File: src/rtl/ram_port_arbiter.sv
// ram_port_arbiter
// Shares one zero-latency RAM port between Channels requesters using a
// valid/ready handshake. Open arbitration is round-robin (Mode 0) or fixed
// priority with the lowest index winning (Mode 1). A transfer carrying ReqLock
// keeps the port reserved for its channel until that channel makes a transfer
// without ReqLock, or until it has been idle for LockTimeout cycles.
//
// Ports
//   clock, reset      rising-edge clock, asynchronous active-high reset
//   ReqValid/Write/Lock  per-channel request, write flag, keep-ownership flag
//   ReqAddr, ReqData  per-channel address/write data, channel i at slice i
//   ReqReady          one-hot combinational grant
//   RspValid, RspData registered read response, one cycle after the transfer
//   LockErr           one-cycle pulse when a lock is forcibly released
//   RAMAddr, RAMDataIn, RAMWriteControl, RAMOut   RAM port
module ram_port_arbiter #(
    parameter int dataW       = 32,
    parameter int RAMAddrSize = 16,
    parameter int Channels    = 3,
    parameter int Mode        = 0,
    parameter int LockTimeout = 16
) (
    input  logic                            clock,
    input  logic                            reset,
    input  logic [Channels-1:0]             ReqValid,
    input  logic [Channels-1:0]             ReqWrite,
    input  logic [Channels-1:0]             ReqLock,
    input  logic [Channels*RAMAddrSize-1:0] ReqAddr,
    input  logic [Channels*dataW-1:0]       ReqData,
    output logic [Channels-1:0]             ReqReady,
    output logic [Channels-1:0]             RspValid,
    output logic [dataW-1:0]                RspData,
    output logic                            LockErr,
    output logic [RAMAddrSize-1:0]          RAMAddr,
    output logic [dataW-1:0]                RAMDataIn,
    output logic                            RAMWriteControl,
    input  logic [dataW-1:0]                RAMOut
);

    localparam int IW = (Channels > 1) ? $clog2(Channels) : 1;
    localparam int CW = $clog2(LockTimeout + 1);
    localparam logic [IW-1:0] LAST_RST = IW'(Channels - 1);
    localparam logic [CW-1:0] IDLE_MAX = CW'(LockTimeout - 1);

    typedef enum logic [0:0] {
        ST_OPEN   = 1'b0,
        ST_LOCKED = 1'b1
    } state_e;

    state_e                state_q,     state_d;
    logic [IW-1:0]         last_gnt_q,  last_gnt_d;
    logic [IW-1:0]         owner_q,     owner_d;
    logic [CW-1:0]         idle_cnt_q,  idle_cnt_d;
    logic [Channels-1:0]   rsp_valid_q, rsp_valid_d;
    logic [dataW-1:0]      rsp_data_q,  rsp_data_d;
    logic                  lock_err_q,  lock_err_d;

    logic [Channels-1:0]   mask_hi_s;
    logic [IW-1:0]         open_idx_s;
    logic                  gnt_vld_s;
    logic [IW-1:0]         gnt_idx_s;
    logic                  gnt_lock_s;
    logic                  gnt_write_s;

    // Index of the lowest set bit; 0 when none is set (callers check for that).
    function automatic logic [IW-1:0] lowest_idx(input logic [Channels-1:0] v);
        logic [IW-1:0] idx;
        idx = {IW{1'b0}};
        for (int i = Channels - 1; i >= 0; i--) begin
            if (v[i]) begin
                idx = IW'(i);
            end
        end
        return idx;
    endfunction

    // Open-state winner: round-robin looks above LastGnt first, then wraps.
    always_comb begin
        for (int i = 0; i < Channels; i++) begin
            mask_hi_s[i] = ReqValid[i] && (IW'(i) > last_gnt_q);
        end
        if (Mode == 0) begin
            open_idx_s = (|mask_hi_s) ? lowest_idx(mask_hi_s) : lowest_idx(ReqValid);
        end else begin
            open_idx_s = lowest_idx(ReqValid);
        end
    end

    // Grant selection; a locked port only ever serves its owner.
    always_comb begin
        gnt_vld_s = 1'b0;
        gnt_idx_s = {IW{1'b0}};
        case (state_q)
            ST_OPEN: begin
                gnt_vld_s = |ReqValid;
                gnt_idx_s = open_idx_s;
            end
            ST_LOCKED: begin
                gnt_vld_s = ReqValid[owner_q];
                gnt_idx_s = owner_q;
            end
            default: begin
                gnt_vld_s = 1'b0;
                gnt_idx_s = {IW{1'b0}};
            end
        endcase
    end

    // One-hot ready and the RAM-side mux, all zero when nothing is granted.
    always_comb begin
        for (int i = 0; i < Channels; i++) begin
            ReqReady[i] = gnt_vld_s && (gnt_idx_s == IW'(i));
        end
        gnt_lock_s  = ReqLock[gnt_idx_s];
        gnt_write_s = ReqWrite[gnt_idx_s];
        if (gnt_vld_s) begin
            RAMAddr         = ReqAddr[int'(gnt_idx_s) * RAMAddrSize +: RAMAddrSize];
            RAMDataIn       = ReqData[int'(gnt_idx_s) * dataW +: dataW];
            RAMWriteControl = gnt_write_s;
        end else begin
            RAMAddr         = {RAMAddrSize{1'b0}};
            RAMDataIn       = {dataW{1'b0}};
            RAMWriteControl = 1'b0;
        end
    end

    // Next-state: response capture, round-robin pointer, lock ownership/timeout.
    always_comb begin
        state_d     = state_q;
        last_gnt_d  = last_gnt_q;
        owner_d     = owner_q;
        idle_cnt_d  = idle_cnt_q;
        rsp_valid_d = {Channels{1'b0}};
        rsp_data_d  = rsp_data_q;
        lock_err_d  = 1'b0;

        if (gnt_vld_s) begin
            last_gnt_d = gnt_idx_s;
            if (!gnt_write_s) begin
                rsp_valid_d = ReqReady;
                rsp_data_d  = RAMOut;
            end else begin
                rsp_valid_d = {Channels{1'b0}};
                rsp_data_d  = rsp_data_q;
            end
        end else begin
            last_gnt_d = last_gnt_q;
        end

        case (state_q)
            ST_OPEN: begin
                if (gnt_vld_s && gnt_lock_s) begin
                    state_d    = ST_LOCKED;
                    owner_d    = gnt_idx_s;
                    idle_cnt_d = {CW{1'b0}};
                end else begin
                    state_d    = ST_OPEN;
                end
            end
            ST_LOCKED: begin
                // An owner transfer always wins over an expiring idle count.
                if (gnt_vld_s) begin
                    idle_cnt_d = {CW{1'b0}};
                    state_d    = gnt_lock_s ? ST_LOCKED : ST_OPEN;
                end else if (idle_cnt_q >= IDLE_MAX) begin
                    idle_cnt_d = {CW{1'b0}};
                    state_d    = ST_OPEN;
                    lock_err_d = 1'b1;
                end else begin
                    idle_cnt_d = idle_cnt_q + CW'(1);
                end
            end
            default: begin
                state_d    = ST_OPEN;
                idle_cnt_d = {CW{1'b0}};
            end
        endcase
    end

    // State and response registers.
    always_ff @(posedge clock or posedge reset) begin
        if (reset) begin
            state_q     <= ST_OPEN;
            last_gnt_q  <= LAST_RST;
            owner_q     <= {IW{1'b0}};
            idle_cnt_q  <= {CW{1'b0}};
            rsp_valid_q <= {Channels{1'b0}};
            rsp_data_q  <= {dataW{1'b0}};
            lock_err_q  <= 1'b0;
        end else begin
            state_q     <= state_d;
            last_gnt_q  <= last_gnt_d;
            owner_q     <= owner_d;
            idle_cnt_q  <= idle_cnt_d;
            rsp_valid_q <= rsp_valid_d;
            rsp_data_q  <= rsp_data_d;
            lock_err_q  <= lock_err_d;
        end
    end

    assign RspValid = rsp_valid_q;
    assign RspData  = rsp_data_q;
    assign LockErr  = lock_err_q;

endmodule

File: config.mk
export PLATFORM = ihp-sg13g2
export DESIGN_NAME = ram_port_arbiter
export DESIGN_NICKNAME = d
export VERILOG_FILES = /design/src/rtl/ram_port_arbiter.sv
export SDC_FILE = /design/constraint.sdc
export NUM_CORES = 1
export LEC_CHECK = 0
export ABC_CLOCK_PERIOD_IN_PS = 1800
export BUFFER_PORTS_ARGS = -buffer_cell sg13g2_buf_2
export CORE_MARGIN = 20
export CORE_UTILIZATION = 30
export CTS_CLUSTER_SIZE = 6
export DETAILED_ROUTE_END_ITERATION = 7
export REMOVE_ABC_BUFFERS = 1
export SYNTH_ARGS = -nofsm -noshare
export SYNTH_HDL_FRONTEND = slang
export SYNTH_SLANG_ARGS = --single-unit
File: constraint.sdc
create_clock -name clock -period 1.8 [get_ports clock]
set_input_delay 0.18 -clock clock [delete_from_list [all_inputs] [get_ports clock]]
set_output_delay 0.18 -clock clock [all_outputs]
set_load 0.02 [all_outputs]
File: ihp-sg13g2_excerpts/config.mk
# Some lines of ihp-sg13g2/config.mk
# The design's config.mk overrides what is set with ?=.
export DONT_USE_CELLS += \
sg13g2_lgcp_1 \
sg13g2_sighold \
sg13g2_slgcp_1 \
sg13g2_dfrbp_2
export IO_PLACER_V ?= Metal2
export IO_PLACER_H ?= Metal3
export MIN_ROUTING_LAYER    ?= Metal2
export MAX_ROUTING_LAYER    ?= Metal5
File: ihp-sg13g2_excerpts/tech.lef
# Some lines of ihp-sg13g2/lef/sg13g2_tech.lef
LAYER Metal1
  TYPE ROUTING ;
  DIRECTION HORIZONTAL ;
  PITCH 0.42 ;
  WIDTH 0.16 ;
END Metal1
LAYER Metal2
  TYPE ROUTING ;
  DIRECTION VERTICAL ;
  PITCH 0.48 ;
  WIDTH 0.20 ;
END Metal2
LAYER Metal3
  TYPE ROUTING ;
  DIRECTION HORIZONTAL ;
  PITCH 0.42 ;
  WIDTH 0.20 ;
END Metal3
LAYER Metal4
  TYPE ROUTING ;
  DIRECTION VERTICAL ;
  PITCH 0.48 ;
  WIDTH 0.20 ;
END Metal4
LAYER Metal5
  TYPE ROUTING ;
  DIRECTION HORIZONTAL ;
  PITCH 0.42 ;
  WIDTH 0.20 ;
END Metal5
# Some lines of ihp-sg13g2/lef/sg13g2_stdcell.lef
SITE CoreSite
  CLASS CORE ;
  SIZE 0.48 BY 3.78 ;
END CoreSite
File: ihp-sg13g2_excerpts/setRC.tcl
# Some lines of ihp-sg13g2/setRC.tcl
# kohm/um and pF/um, for estimates until the routed wires are extracted.
set_layer_rc -layer Metal2 -resistance 2.53519E-03 -capacitance 1.69121E-04
set_layer_rc -layer Metal3 -resistance 1.54329E-03 -capacitance 1.82832E-04
set_layer_rc -layer Metal4 -resistance 6.31424E-04 -capacitance 1.66454E-04
set_layer_rc -layer Metal5 -resistance 6.84051E-04 -capacitance 8.57431E-05
set_wire_rc -signal -resistance 2.07259E-03 -capacitance 1.73072E-04
set_wire_rc -clock -resistance 2.48603E-03 -capacitance 1.44812E-04
File: ihp-sg13g2_excerpts/cells.lib
/* Excerpt of the cell library that the flow read, with its values unchanged. Cells: for some kinds
   of gate, the type with the most instances after synthesis of the first run. It also covers part
   of the worst setup path after layout of the first run. Delay tables are given for some arcs of
   that path, cut to the rows and columns near its slews and loads. The other tables are samples,
   cut to their first index points. Other cells, attributes and tables are omitted. */
/* ihp-sg13g2/lib/sg13g2_stdcell_typ_1p20V_25C.lib */
library (sg13g2_stdcell_typ_1p20V_25C) {
  delay_model : table_lookup;
  capacitive_load_unit (1,pf);
  leakage_power_unit : "1pW";
  time_unit : "1ns";
  voltage_unit : "1V";
  nom_temperature : 25;
  nom_voltage : 1.2;
  operating_conditions (sg13g2_stdcell_typ_1p20V_25C) {
    process : 1;
    temperature : 25;
    voltage : 1.2;
  }
  power_lut_template (POWER_7x7ds1) {
    variable_1 : input_transition_time;
    variable_2 : total_output_net_capacitance;
  }
  lu_table_template (TIMING_DELAY_7x7ds1) {
    variable_1 : input_net_transition;
    variable_2 : total_output_net_capacitance;
  }
  power_lut_template (passive_POWER_7x1ds1) {
    variable_1 : input_transition_time;
  }
  cell (sg13g2_a22oi_1) {
    area : 10.8486;
    cell_leakage_power : 138.865;
    pin (Y) {
      direction : "output";
      function : "!((A1*A2)+(B1*B2))";
    }
    pin (A1) {
      direction : "input";
      capacitance : 0.00310361;
    }
    pin (A2) {
      direction : "input";
      capacitance : 0.00309569;
    }
    pin (B1) {
      direction : "input";
      capacitance : 0.00303787;
    }
    pin (B2) {
      direction : "input";
      capacitance : 0.00301539;
    }
  }
  cell (sg13g2_buf_1) {
    area : 7.2576;
    pin (X) {
      direction : "output";
      function : "A";
      timing () {
        related_pin : "A";
        timing_sense : positive_unate;
        timing_type : combinational;
        cell_rise (TIMING_DELAY_7x7ds1) {
          index_1 ("0.0186, 0.0966");
          index_2 ("0.001, 0.0234");
          values ( \
            "0.0497009, 0.115315", \
            "0.0829743, 0.149228" \
          );
        }
      }
    }
    pin (A) {
      direction : "input";
      capacitance : 0.00226339;
    }
  }
  cell (sg13g2_dfrbpq_1) {
    area : 48.9888;
    cell_leakage_power : 510.516;
    pin (Q) {
      direction : "output";
      function : "IQ";
      timing () {
        related_pin : "CLK";
        timing_sense : non_unate;
        timing_type : rising_edge;
        cell_rise (TIMING_DELAY_7x7ds1) {
          index_1 ("0.0186, 0.0966, 0.174");
          index_2 ("0.001, 0.0234, 0.039");
          values ( \
            "0.156312, 0.221556, 0.264872", \
            "0.193883, 0.259702, 0.303134", \
            "0.219552, 0.28525, 0.328671" \
          );
        }
      }
    }
    pin (CLK) {
      direction : "input";
      capacitance : 0.00276968;
      internal_power () {
        rise_power (passive_POWER_7x1ds1) {
          index_1 ("0.0186, 0.0966, 0.174");
          values ( \
            "0.0110468, 0.0106605, 0.0106869" \
          );
        }
      }
    }
    pin (D) {
      direction : "input";
      capacitance : 0.00141962;
    }
    pin (RESET_B) {
      direction : "input";
      capacitance : 0.00508666;
    }
    ff (IQ,IQN) {
      clear : "RESET_B'";
      clocked_on : "CLK";
      next_state : "D";
    }
  }
  cell (sg13g2_inv_1) {
    area : 5.4432;
    cell_leakage_power : 63.0032;
    pin (Y) {
      direction : "output";
      function : "!(A)";
    }
    pin (A) {
      direction : "input";
      capacitance : 0.00286745;
    }
  }
  cell (sg13g2_mux2_1) {
    area : 18.144;
    cell_leakage_power : 246.339;
    pin (X) {
      direction : "output";
      function : "(!S*A0)+(S*A1)";
      internal_power () {
        related_pin : "S";
        rise_power (POWER_7x7ds1) {
          index_1 ("0.0186, 0.0966");
          index_2 ("0.001, 0.0234");
          values ( \
            "0.00907677, 0.00945737", \
            "0.00898543, 0.00934673" \
          );
        }
      }
    }
    pin (A0) {
      direction : "input";
      capacitance : 0.00278055;
    }
    pin (A1) {
      direction : "input";
      capacitance : 0.00288461;
    }
    pin (S) {
      direction : "input";
      capacitance : 0.00505031;
    }
  }
  cell (sg13g2_nor2_1) {
    area : 7.2576;
    cell_leakage_power : 82.9235;
    pin (Y) {
      direction : "output";
      function : "!(A+B)";
    }
    pin (A) {
      direction : "input";
      capacitance : 0.00304068;
    }
    pin (B) {
      direction : "input";
      capacitance : 0.00291906;
    }
  }
  cell (sg13g2_nor2b_1) {
    area : 9.072;
    pin (Y) {
      direction : "output";
      function : "!(A+!B_N)";
      timing () {
        related_pin : "A";
        timing_sense : negative_unate;
        timing_type : combinational;
        cell_fall (TIMING_DELAY_7x7ds1) {
          index_1 ("0.0186, 0.0966");
          index_2 ("0.001, 0.0234, 0.039");
          values ( \
            "0.0218649, 0.0737125, 0.108211", \
            "0.0430792, 0.119788, 0.157283" \
          );
        }
      }
    }
    pin (A) {
      direction : "input";
      capacitance : 0.00292348;
    }
    pin (B_N) {
      direction : "input";
      capacitance : 0.00226593;
    }
  }
  cell (sg13g2_o21ai_1) {
    area : 9.072;
    pin (Y) {
      direction : "output";
      function : "!((A1+A2)*B1)";
      timing () {
        related_pin : "A1";
        timing_sense : negative_unate;
        timing_type : combinational;
        cell_rise (TIMING_DELAY_7x7ds1) {
          index_1 ("0.0186, 0.0966");
          index_2 ("0.001, 0.0234");
          values ( \
            "0.0668415, 0.223627", \
            "0.0953483, 0.256032" \
          );
        }
      }
    }
    pin (A1) {
      direction : "input";
      capacitance : 0.00337155;
    }
    pin (A2) {
      direction : "input";
      capacitance : 0.0033406;
    }
    pin (B1) {
      direction : "input";
      capacitance : 0.00320963;
    }
  }
}
# Word-level counts from Yosys, hierarchy flattened
# Cells that the tools add are included.
# op_classes
mux	31
bitwise_logic	2
eq_ne	3
order_cmp	5
addsub	1
reduce_logical	11
shift	2
# ops
operator	n
$shiftx 96x8->32	1
$shiftx 48x7->16	1
$mux 32	1
$mux 16	1
$mux 5	3
$mux 2	6
$mux 1	11
$pmux 5 s2	1
$bmux 1 s2	3
$logic_and 1x1->1	6
$lt 2x3->1 const B	2
$mux 3	2
$add 5x1->5 const B	1
$ge 5x4->1 const B	1
$pmux 1 s2	2
$pmux 2 s2	1
$reduce_and 2->1	2
$reduce_or 3->1	1
$eq 2x1->1 const B	1
$eq 2x2->1 const B	1
$gt 1x2->1 const A	1
$gt 2x2->1 const A	1
$logic_not 2->1	1
$ne 2x2->1 const B	1
other kinds (2)	3
# totals
regBits	46

# Logic depth before layout (Yosys ltp)
# Gate-level depths: netlist of the first run.
# logic_depth
ltp_word	11
depth_mapped	9
depth_no_buf	6

# Worst setup path after synthesis of the first run
# OpenSTA, ideal clock, no wires.
# synth_path
path_kind	register to output
from	reg state_q
to	out RAMAddr[0]
arrival_time_ns	1.225
t_required_ns	1.620
path_stages_with_launch	10
path_slack_ns	0.395
path_buffers	3
cell_sequence	dfrbpq_1 buf_8 nand2b_1 a21oi_2 a221oi_1 buf_4 buf_1 mux2_1 a22oi_1 inv_1
# synth_via
elab_chain_cells	4
word_cells_on_any_way	5
cone_classes	shift: 1; mux: 3; bitwise: 1
# synth_lines
element	line_no	source
from (decl)	50	state_e state_q, state_d;
from (signal assigned)	191	state_q <= state_d;
$not 1->1 (no line)	-	
$pmux 2 s2	93	case (state_q)
$shiftx 48x7->16	117	RAMAddr = ReqAddr[int'(gnt_idx_s) * RAMAddrSize +: RAMAddrSize];
$mux 16 *	116	if (gnt_vld_s) begin
to (decl)	34	output logic [RAMAddrSize-1:0] RAMAddr,
# Mark *: on every way between the ends. The rest lies on a longest branch, timed or not.

# Worst setup path after layout of the first run
# layout_path
from	reg owner_q[1]
to	out RAMAddr[14]
# layout_via
elab_chain_cells	4
word_cells_on_any_way	6
cone_classes	shift: 1; mux: 5
# layout_lines
element	line_no	source
from (decl)	52	logic [IW-1:0] owner_q, owner_d;
from (signal assigned)	185	owner_q <= {IW{1'b0}};
from (signal assigned)	193	owner_q <= owner_d;
branches (longest 3 deep; another with $shiftx 48x7->16)	-	
$mux 16 *	116	
# Mark *: on every way between the ends. The select of a mux whose other input is x is not followed.

# Use of the excerpt's cells after synthesis of the first run
# synth_cell_usage
cell_type	n	area_um2
mux2_1	86	1560.4
a22oi_1	47	509.9
dfrbpq_1	45	2204.5
inv_1	39	212.3
nor2_1	21	152.4
buf_1	16	116.1
nor2b_1	11	99.8
o21ai_1	11	99.8
types not in the excerpt (16)	50	564.3
all cells	326	5519.4

# Slew, load and delay along the final worst setup path of the first run
# Loads are pin plus wire capacitance. Wire resistance can move a delay away from a plain table lookup.
# layout_path_start
path_kind	register to output
launch_clock_arrival_ns	0.2241
# layout_arcs
cell_type	pins	edges	wire_delay_in_ns	input_slew_ns	fanout	output_load_pF	arc_delay_ns
dfrbpq_1	CLK -> Q	rise -> rise	0.0000	0.0439	6	0.0269	0.2434
mux2_1	S -> X	rise -> fall	0.0004	0.1150	2	0.0106	0.2054
mux2_1	A1 -> X	fall -> fall	0.0002	0.0559	2	0.0097	0.1412
o21ai_1	A1 -> Y	fall -> rise	0.0001	0.0531	2	0.0102	0.1441
buf_4	A -> X	rise -> rise	0.0002	0.1350	8	0.0342	0.1549
buf_1	A -> X	rise -> rise	0.0005	0.0529	5	0.0196	0.1190
nor2b_1	A -> Y	rise -> fall	0.0002	0.0877	1	0.0051	0.0543
mux2_1	A1 -> X	fall -> fall	0.0001	0.0353	1	0.0038	0.1133
buf_2	A -> X	fall -> fall	0.0000	0.0372	1	0.0297	0.1080
# layout_capture
arrival_time_ns	1.5102
t_required_ns	1.6200
path_slack_ns	0.1098

==> key figures, run 1 <==
Power and ir drop
  – Switch share: 0.374
  – Internal Power: 4250 µW
  – Sequential power share: 0.317
  – VDD IR max: 0.00765 V
  – NetSw: 2540 µW
  – Part of the power in combinational logic: 0.623
  – Leak pwr: 0.652 µW
  – Clk network pwr share: 0.060
  – P per Cell Area: 803 nW/µm²

Floorplanning
  – IO Pins: 275
  – Tap Count: 0
  – Die Y: 176 µm
  – Die W: 176 µm
  – FP Rows: 35
  – Die Area: 30,900 µm²
  – Effective utilization at floorplan: 0.308
  – Core Region: 17,900 µm²

Routing
  – Detailed-route wire length per cell: 32.0 µm
  – Metal4 Wirelength: 376 µm
  – Routed wl Metal3: 11,800 µm
  – Final WL: 20,500 µm
  – Via count: 3,487
  – Vias per inst: 5.46
  – Drt initial violations: 130
  – DRT Metal2 WL: 8250 µm
  – Post-DRT Antenna Nets: 0
  – # DRC: 0
  – First-pass DRT Iterations: 6

Synthesis
  – Post-Syn Area: 5520 µm²
  – Synth cell types: 24
  – Sequential area share after synthesis: 0.399
  – Post-synth top cells: 86 x mux2_1, 47 x a22oi_1, 45 x dfrbpq_1
  – Share of Yosys cell area claimed by the top area cell type: 0.399
  – Ys flop type: dfrbpq_1
  – Count leader, synth: mux2_1
  – Synthesis warning total: 1
  – Area contributors post-synth: dfrbpq_1 40%, mux2_1 28%, a22oi_1 9.2%, inv_1 3.8%, nor2_1 2.8%
  – Post-Syn Instances: 326
  – Post-Syn Area per Cell: 16.9 µm²
  – Post-synthesis register bit count: 45
  – Post-synth top area cell: dfrbpq_1

Worst hold path
  – Hold crit path type: in2reg

CTS
  – Clock buffer depth: 2
  – Total CTS buffers: 9
  – Clock Latency Late Sink: 0.23 ns
  – # hold bufs at CTS: 0
  – Clock transition at path regs: 0.04 ns
  – H-Tree Depth: 3
  – Clk sink count: 45
  – CTS tree: done
  – Root Driver: buf_4

Global route
  – Global Route Usage Sum: 0.0859
  – Initial antenna violation count: 0
  – Total congestion overflow: 0
  – Global-route wire length before repair: 28,700 µm
  – Vias in the first global route: 3,779
  – Largest net degree at the start of global routing: 9

Setup path
  – Arr. time, crit path: 1.51 ns
  – Worst path slowest cell: dfrbpq_1
  – Crit Path Max Fanout: 8
  – WP data required: 1.62 ns
  – Crit path cell chain: mux2_1 > mux2_1 > o21ai_1 > buf_4 > buf_1 > nor2b_1 > mux2_1 > buf_2
  – Cell seen most often among critical-path stages: mux2_1
  – Setup crit end kind: output pin
  – Max incr delay on CP: 0.24 ns
  – Critical path launch point type: flop
  – Kind of critical path: reg2out

STA
  – Pin slew with the least headroom to its limit: 0.271 ns
  – Setup-failing EPs final: 0
  – Setup TNS: 0 ns
  – Tcrit/Tclk final: 0.939
  – Fmax: 592 MHz
  – Clock skew: 0.00302 ns
  – Max-fanout violation count: 0
  – Slew Limit Fails: 0
  – Min Tclk post-route: 1.69 ns
  – Final Hold Viols: 0
  – Slew headroom: 0.892

Cells and area
  – Multi-input gate area: 2870 µm²
  – Synth-to-Final Area Change: 53.0%
  – Seq. cell area: 2200 µm²
  – Share of cells above drive strength 1: 0.487
  – Final Cell Area: 8450 µm²
  – Number of fill cells: 1,091
  – Diodes inserted: 0
  – Nets@finish: 825

Place
  – Routability cong.: 0.675
  – Area after DPL: 8160 µm²
  – Number of buffers added on ports: 274
  – DPL Wire Length: 17,800 µm

Flow run
  – Max_cap viols: 0

Run status
  – Status: finished clean
[sequential cells by signal (all words and copies together) (netlist names)]
register / cells
LockErr: 1
RspData: 32
RspValid: 3
idle_cnt_q: 4
last_gnt_q: 2
owner_q: 2
state_q: 1
[layer usage]
layer	share of wire	up-vias	GRT usage
Metal1	-	1801	-
Metal3	0.58	80	0.173
Metal4	0.018	0	0
Metal5	0	-	0
Metal2	0.40	1606	0.169
[worst max-delay path, delay by kind of cell (launching register included)]
family / cells / cell delay [ns]
muxes: 3 / 0.46
AOI/OAI and AO/OA: 1 / 0.14
buffers and inverters: 3 / 0.38
DFF: 1 / 0.24
and+or+nand+nor: 1 / 0.05
[power groups by stage]
stage	clock (µW)	sequential [µW]	combinational, µW
final	410	2150	4230
after CTS	421	2150	4150
after detailed placement	0	2170	4080
after global placement	0	2150	4050
after global routing	453	2190	4500
after floorplan	0	2370	2500
[placed cells by master (no fill, tap or decap), drive strengths merged]
| master | count |
|---|---|
| xor2 | 1 |
| nand3 | 3 |
| and2 | 3 |
| inv | 42 |
| a21oi | 3 |
| or2 | 6 |
| a21o | 4 |
| o21ai | 11 |
| nor2b | 11 |
| nor3 | 1 |
| nor2 | 21 |
| a221oi | 3 |
| xnor2 | 2 |
| buf | 333 |
| or3 | 1 |
| mux2 | 86 |
| a22oi | 47 |
| nand2 | 8 |
| dfrbpq | 45 |
| nand2b | 8 |
[kinds of logic (layout without fill, tap and decap cells)]
family | Yosys count | count (layout) | synth area share
mux | 86 | 86 | 0.283
compound gates | 68 | 68 | 0.134
simple gates | 62 | 62 | 0.0930
buf+inv | 62 | 375 | 0.0825
flops | 45 | 45 | 0.399
xor+xnor | 3 | 3 | 0.00789
[metrics by stage]
step	std cells	utilization	hold WS (ns)	setup WS (ns)	power, µW
floorplan	303	-	0.289	-2.48	4870
global placement	619	0.456	0.306	0.109	6200
detailed placement	619	0.456	0.309	0.0707	6250
CTS	636	0.467	0.133	-0.0100	6720
global route	639	0.472	0.115	-0.00297	7140
finish	639	0.472	0.140	0.110	6790
[path summary, 6_finish.rpt]
kind | from | slack [ns] | to | cells after the start
worst min register to register | idle_cnt_q[2] | 0.32 | idle_cnt_q[2] | 2
max in group asynchronous | reset | 0.98 | RspData[20] | 4
worst max register to register | last_gnt_q[0] | 0.20 | RspData[17] | 9
worst max-delay path | owner_q[1] | 0.11 | RAMAddr[14] | 8
min in group asynchronous | reset | 0.25 | RspData[27] | 2
worst min-delay path | ReqLock[2] | 0.14 | owner_q[1] | 3
[final cells by class]
class                   instances  area share
repair buffers                324       0.357
inverters                      39      0.0253
flip-flops and latches         45       0.261
clock buffers                   9      0.0155
clock inverters                 3     0.00193
multi-input cells             219       0.340
[what timing repair did]
action | 4_1_cts | 5_1_grt
resized for setup | 2 | 17
endpoints found under the setup margin | 47 | 50
endpoints found under the hold margin | 0 | 0
setup buffers | 5 | 5
pin swaps | 2 | 1
Note: power is estimated with default switching activity, not from simulation.
==> inputs of run 2 (changes only) <==
--- a/config.mk
+++ b/config.mk
@@ -5,12 +5,12 @@
 export SDC_FILE = /design/constraint.sdc
 export NUM_CORES = 1
 export LEC_CHECK = 0
-export ABC_CLOCK_PERIOD_IN_PS = 1800
-export BUFFER_PORTS_ARGS = -buffer_cell sg13g2_buf_2
+export ABC_CLOCK_PERIOD_IN_PS = 1550
 export CORE_MARGIN = 20
 export CORE_UTILIZATION = 30
 export CTS_CLUSTER_SIZE = 6
 export DETAILED_ROUTE_END_ITERATION = 7
+export DONT_BUFFER_PORTS = 1
 export REMOVE_ABC_BUFFERS = 1
 export SYNTH_ARGS = -nofsm -noshare
 export SYNTH_HDL_FRONTEND = slang
==> constraint.sdc (replaced) <==
create_clock -name clock -period 1.55 [get_ports clock]
set_input_delay 0.155 -clock clock [delete_from_list [all_inputs] [get_ports clock]]
set_output_delay 0.155 -clock clock [all_outputs]
set_load 0.02 [all_outputs]
==> run 2 against run 1 <==
  * The flow now finishes with violations (setup timing)
  * First-iteration DRC count grew 38%
  * Total power grew 13%
  * Flip-flop and latch count stayed put
  * Highest routed layer unchanged
==> key figures, run 2 (synthesis results as in run 1) <==
Run status
  – Status: finished, violations left
  – Violated checks: setup timing

STA
  – Setup-failing EPs final: 29 (+29)
  – Slew Limit Fails: 0 (unchanged)
  – Max-fanout violation count: 0 (unchanged)
  – Setup TNS: -0.577 ns (-0.577 ns)
  – Final Hold Viols: 0 (unchanged)
  – Clock skew: 0.00735 ns (+0.00433 ns)
  – Tcrit/Tclk final: 1.03
  – Final worst setup slack: -0.0445 ns (-0.154 ns)
  – WHS: 0.0450 ns (-0.0949 ns)
  – Pin slew with the least headroom to its limit: 0.227 ns (-0.0446 ns)
  – Slew headroom: 0.910 (+0.0178)
  – Min Tclk post-route: 1.59 ns
  – Fmax: 627 MHz
  – RSZ-0062 raised after global routing: yes

Floorplanning
  – Die Y: 176 µm (unchanged)
  – Effective utilization at floorplan: 0.308 (unchanged)
  – Tap Count: 0 (unchanged)
  – FP Rows: 35 (unchanged)
  – Die Area: 30,900 µm² (unchanged)
  – Die W: 176 µm (unchanged)
  – Core Region: 17,900 µm² (unchanged)
  – IO Pins: 275 (unchanged)

Place
  – Area after DPL: 5890 µm² (-28%)
  – Routability cong.: 0.732 (+8.5%)
  – DPL Wire Length: 15,500 µm (-13%)
  – Number of buffers added on ports: 0 (-100%)

Routing
  – First-pass DRT Iterations: 4 (-2)
  – Routed wl Metal3: 9930 µm (-16%)
  – DRT Metal2 WL: 7310 µm (-11%)
  – Drt initial violations: 180 (+38%)
  – # DRC: 0 (unchanged)
  – Via count: 2,743 (-21%)
  – Detailed-route wire length per cell: 44.1 µm (+38%)
  – Final WL: 18,000 µm (-12%)
  – Metal4 Wirelength: 776 µm (+110%)
  – DR top layer: Metal4
  – Vias per inst: 6.71 (+23%)
  – Post-DRT Antenna Nets: 0 (unchanged)

Cells and area
  – Synth-to-Final Area Change: 19.9%
  – Diodes inserted: 0 (unchanged)
  – Final Cell Area: 6620 µm² (-22%)
  – Nets@finish: 595 (-28%)
  – Max reg flops: 32 (unchanged)
  – Share of cells above drive strength 1: 0.269 (-0.218)
  – Final core utilization: 0.370 (-0.102)
  – Commonest non-fill, non-tap cell in the layout: mux2_1
  – Commonest cells after routing, fill and taps aside: 85 x mux2_1, 47 x a22oi_1, 41 x dfrbpq_1, 41 x buf_1

CTS
  – H-Tree Depth: 3 (unchanged)
  – Root Driver: buf_4
  – Clock Latency Late Sink: 0.23 ns (about the same)
  – Clk sink count: 45 (unchanged)
  – # hold bufs at CTS: 0 (unchanged)
  – Clock buffer depth: 2 (unchanged)
  – CTS tree: done
  – Total CTS buffers: 9 (unchanged)
  – Clock transition at path regs: 0.05 ns (about the same)

Setup path
  – Crit Path Max Fanout: 7 (-1)
  – Setup crit end kind: output pin
  – WP data required: 1.39 ns (-0.23 ns)
  – Cell count of the worst reg-to-reg path: 10 (+1)
  – Arr. time, crit path: 1.44 ns (-0.07 ns)
  – Kind of critical path: reg2out
  – Critical path launch point type: flop

Power and ir drop
  – Total power: 7680 µW (+13%)
  – Leak pwr: 0.758 µW (+16%)
  – VDD IR max: 0.00760 V (-0.67%)
  – P per Cell Area: 1160 nW/µm² (+44%)

Global route
  – Global Route Usage Sum: 0.0735 (-0.0124)
  – Global-route wire length before repair: 24,000 µm (-16%)
  – Total congestion overflow: 0 (unchanged)
  – Vias in the first global route: 2,793 (-26%)
  – Initial antenna violation count: 0 (unchanged)
  – Largest net degree at the start of global routing: 9 (unchanged)

Worst hold path
  – Hold crit path type: in2reg
  – Worst hold path depth: 2 (-1)

Flow run
  – Max_cap viols: 0 (unchanged)
## run 2: changes by cell type in the layout (fill, tap and decap cells not counted), moves of 4 or more
cell      delta
inv_2       +33
dfrbpq_1     -4
buf_2      -251
inv_1       -33
buf_8        +4
buf_16       +4
buf_1       +13
dfrbpq_2     +4
## run 2: what timing repair did
action | CTS | global route
endpoints found under the setup margin | 64 | 80
gates resized for setup | 55 | 33
cloned | 0 | 0
pin swaps | 19 | 28
setup buffers | 15 | 14
## run 2: final cells by class
cell class / count / area [µm²]
inverters: 39 / 274
fillers: 1086 / 11300
clock inverters: 3 / 16.3
repair buffers: 94 / 1100
flip-flops and latches: 45 / 2210
clock buffers: 9 / 131
multi-input cells: 219 / 2880
## run 2: final timing paths
path	startpoint	endpoint	slack, ns
worst max-delay path	state_q	RAMAddr[4]	-0.04
worst min-delay path	ReqLock[2]	owner_q[1]	0.04
worst max register to register	state_q	RspData[5]	0.09
worst min register to register	idle_cnt_q[2]	idle_cnt_q[2]	0.32
max in group asynchronous	reset	RspData[5]	0.89
min in group asynchronous	reset	RspData[13]	0.22
## run 2: critical path: stages (launching register included)
cell and delay, ns:
dfrbpq_2 0.19, nand2b_1 0.09, a21oi_2 0.04, a221oi_1 0.15
buf_2 0.13, buf_8 0.10, buf_4 0.12, mux2_1 0.16
a22oi_1 0.14, inv_2 0.10
## run 2: through the flow
stage                     worst slack (ns)  instances
final                              -0.0445        409
after floorplan                      -2.73        303
after global placement             -0.0154        369
after CTS                          -0.0510        395
after global routing                -0.154        409
after detailed placement           -0.0189        369
## run 2: layer usage
layer / global-route usage / up-vias
Metal1: - / 1346
Metal2: 0.147 / 1288
Metal5: 0 / -
Metal4: 0.00530 / 0
Metal3: 0.142 / 109
## run 2: report_power, final
part	switching [µW]	total [µW]	internal (µW)
clock	246	466	219
sequential	519	2850	2340
combinational	2120	4360	2240
total	2880	7680	4790
==> inputs of run 3 (changes only) <==
--- a/config.mk
+++ b/config.mk
@@ -15,3 +15,4 @@
 export SYNTH_ARGS = -nofsm -noshare
 export SYNTH_HDL_FRONTEND = slang
 export SYNTH_SLANG_ARGS = --single-unit
+export TNS_END_PERCENT = 10
==> run 3 against run 2 <==
  * The flow still finishes with violations (setup timing)
  * Flip-flop and latch count did not move
  * Global-route usage barely moved
  * Hold slack got worse by 0.0018 ns
  * Sequential power barely moved
  * Fmax rose by 0.13%
  * First-iteration DRC count rose by 15%
  * Combinational power fell by 7.6%
  * Sequential share of layout area rose by 1.2 points
  * Die area did not move
  * Highest routed layer unchanged
==> key figures, run 3 (synthesis results as in run 1) <==
STA
  – Tcrit/Tclk final: 1.03 (-0.00135)
  – Pin slew with the least headroom to its limit: 0.227 ns (+0.0000339 ns)
  – Fmax: 628 MHz (+0.13%)
  – RSZ-0062 raised after global routing: yes
  – Final worst setup slack: -0.0424 ns (+0.00210 ns)
  – Slew headroom: 0.910 (about the same)
  – Final Hold Viols: 0 (unchanged)
  – Slew Limit Fails: 0 (unchanged)
  – Setup-failing EPs final: 20 (-31%)
  – Clock skew: 0.00787 ns (+0.000520 ns)
  – Setup TNS: -0.325 ns (+0.252 ns)
  – Max-fanout violation count: 0 (unchanged)
  – Min Tclk post-route: 1.59 ns (-0.00210 ns)

Setup path
  – Top Family by Delay on Critical Path: buffers and inverters
  – Crit path launch: state_q
  – Setup crit end: RAMDataIn[24]
  – WP data required: 1.39 ns (about the same)
  – Worst path slowest cell: dfrbpq_2
  – Arr. time, crit path: 1.44 ns (about the same)
  – CP Depth: 9 (unchanged)
  – Crit Path Max Fanout: 7 (unchanged)
  – Max incr delay on CP: 0.19 ns (about the same)
  – Cell count of the worst reg-to-reg path: 9 (-1)
  – Crit path buf inv count: 4 (unchanged)
  – Reg-to-Reg Start: state_q
  – Setup crit end kind: output pin
  – Critical path launch point type: flop
  – Reg2reg end: RspData[5]
  – R2R Setup Slk: 0.02 ns (-0.07 ns)
  – Crit path cell chain: nand2b_1 > a21oi_2 > a221oi_1 > buf_2 > buf_8 > buf_4 > mux2_1 > a22oi_1 > inv_2
  – Kind of critical path: reg2out

Routing
  – First-pass DRT Iterations: 4 (unchanged)
  – Final WL: 17,600 µm (-2.1%)
  – # DRC: 0 (unchanged)
  – Post-DRT Antenna Nets: 0 (unchanged)
  – Drt initial violations: 207 (+15%)
  – Via count: 2,700 (-1.6%)
  – Detailed-route wire length per cell: 44.8 µm (+1.6%)
  – Vias per inst: 6.85 (+2.2%)

Place
  – Routability cong.: 0.732 (unchanged)
  – Area after DPL: 5890 µm² (unchanged)
  – DPL Wire Length: 15,500 µm (unchanged)
  – Number of buffers added on ports: 0 (unchanged)

CTS
  – CTS tree: done
  – Root Driver: buf_4
  – Clock transition at path regs: 0.05 ns (about the same)
  – Clock Latency Late Sink: 0.23 ns (about the same)
  – Total CTS buffers: 9 (unchanged)
  – # hold bufs at CTS: 0 (unchanged)
  – H-Tree Depth: 3 (unchanged)
  – Clock buffer depth: 2 (unchanged)
  – Clk sink count: 45 (unchanged)

Cells and area
  – Diodes inserted: 0 (unchanged)
  – Nets@finish: 580 (-2.5%)
  – Final Cell Area: 6380 µm² (-3.7%)
  – Share of cells above drive strength 1: 0.221 (-0.0481)
  – Synth-to-Final Area Change: 15.5%
  – Number of fill cells: 1,103 (+1.6%)
  – Commonest cells after routing, fill and taps aside: 85 x mux2_1, 47 x a22oi_1, 42 x dfrbpq_1
  – Max reg flops: 32 (unchanged)
  – Commonest non-fill, non-tap cell in the layout: mux2_1

Floorplanning
  – Die Area: 30,900 µm² (unchanged)
  – Core Region: 17,900 µm² (unchanged)
  – FP Rows: 35 (unchanged)
  – Effective utilization at floorplan: 0.308 (unchanged)
  – Die W: 176 µm (unchanged)
  – Die Y: 176 µm (unchanged)
  – Tap Count: 0 (unchanged)
  – IO Pins: 275 (unchanged)

Run status
  – Violated checks: setup timing
  – Status: finished, violations left

Flow run
  – Max_cap viols: 0 (unchanged)

Power and ir drop
  – Leak pwr: 0.767 µW (+1.2%)
  – VDD IR max: 0.00582 V (-23%)
  – P per Cell Area: 1150 nW/µm² (-0.71%)

Global route
  – Largest net degree at the start of global routing: 9 (unchanged)
  – Initial antenna violation count: 0 (unchanged)
  – Global-route wire length before repair: 23,900 µm (-0.48%)
  – Total congestion overflow: 0 (unchanged)
  – Vias in the first global route: 2,768 (-0.90%)
  – Global Route Usage Sum: 0.0733 (-0.000256)

Worst hold path
  – Hold crit path type: in2reg
==> run 3: changes by cell type in the layout (fill, tap and decap cells not counted), moves of 4 or more <==
cell	previous run	this run
buf_1	41	37
buf_2	34	26
buf_4	13	18
buf_8	11	3
inv_1	8	17
inv_2	34	25
==> run 3: repair_timing <==
action,4_1_cts,5_1_grt
setup endpoints to repair,64,79
setup buffers,9,5
pin swaps,19,7
gates cloned,0,0
gates resized for setup,52,6
==> run 3: worst min-delay path by stage <==
| stage | start | depth (start not counted) | endpoint | slack, ns |
|---|---|---|---|---|
| after floorplan | ReqLock[2] | 2 | owner_q[1] | 0.26 |
| after global placement | ReqLock[2] | 2 | owner_q[1] | 0.27 |
| after detailed placement | ReqLock[2] | 2 | owner_q[1] | 0.28 |
| after CTS | ReqLock[2] | 2 | owner_q[1] | 0.04 |
| after global routing | RAMOut[15] | 1 | RspData[15] | 0.03 |
| final | ReqLock[2] | 2 | owner_q[1] | 0.04 |
==> run 3: through the flow <==
stage	hold slack, ns	setup WS (ns)	util	instances	total power [µW]
5_1_grt	0.0251	-0.166	0.356	394	7690
6_report	0.0432	-0.0424	0.356	394	7340
3_5_place_dp	0.283	-0.0189	0.329	369	6470
2_1_floorplan	0.264	-2.73	-	303	5660
3_3_place_gp	0.273	-0.0154	0.329	369	6380
4_1_cts	0.0381	-0.0510	0.353	389	7300
==> run 3: where the power goes <==
group | switching, µW | internal [µW] | total [µW]
sequential | 517 | 2330 | 2850
combinational | 2030 | 1990 | 4030
clock | 247 | 219 | 467
total | 2800 | 4550 | 7340
==> run 3: cell type report <==
cell class / instances / area, µm² / share of cell area
multi-input cells: 219 / 2880 / 0.451
clock buffers: 9 / 131 / 0.0205
inverters: 39 / 258 / 0.0404
clock inverters: 3 / 16.3 / 0.00256
flip-flops and latches: 45 / 2210 / 0.346
repair buffers: 79 / 887 / 0.139
==> run 3: metal layers <==
metal | global-route usage | wire length (µm) | up-vias
Metal5 | 0 | 0 | -
Metal4 | 0.00633 | 963 | 0
Metal3 | 0.141 | 9820 | 130
Metal2 | 0.146 | 6860 | 1253
Metal1 | - | - | 1317
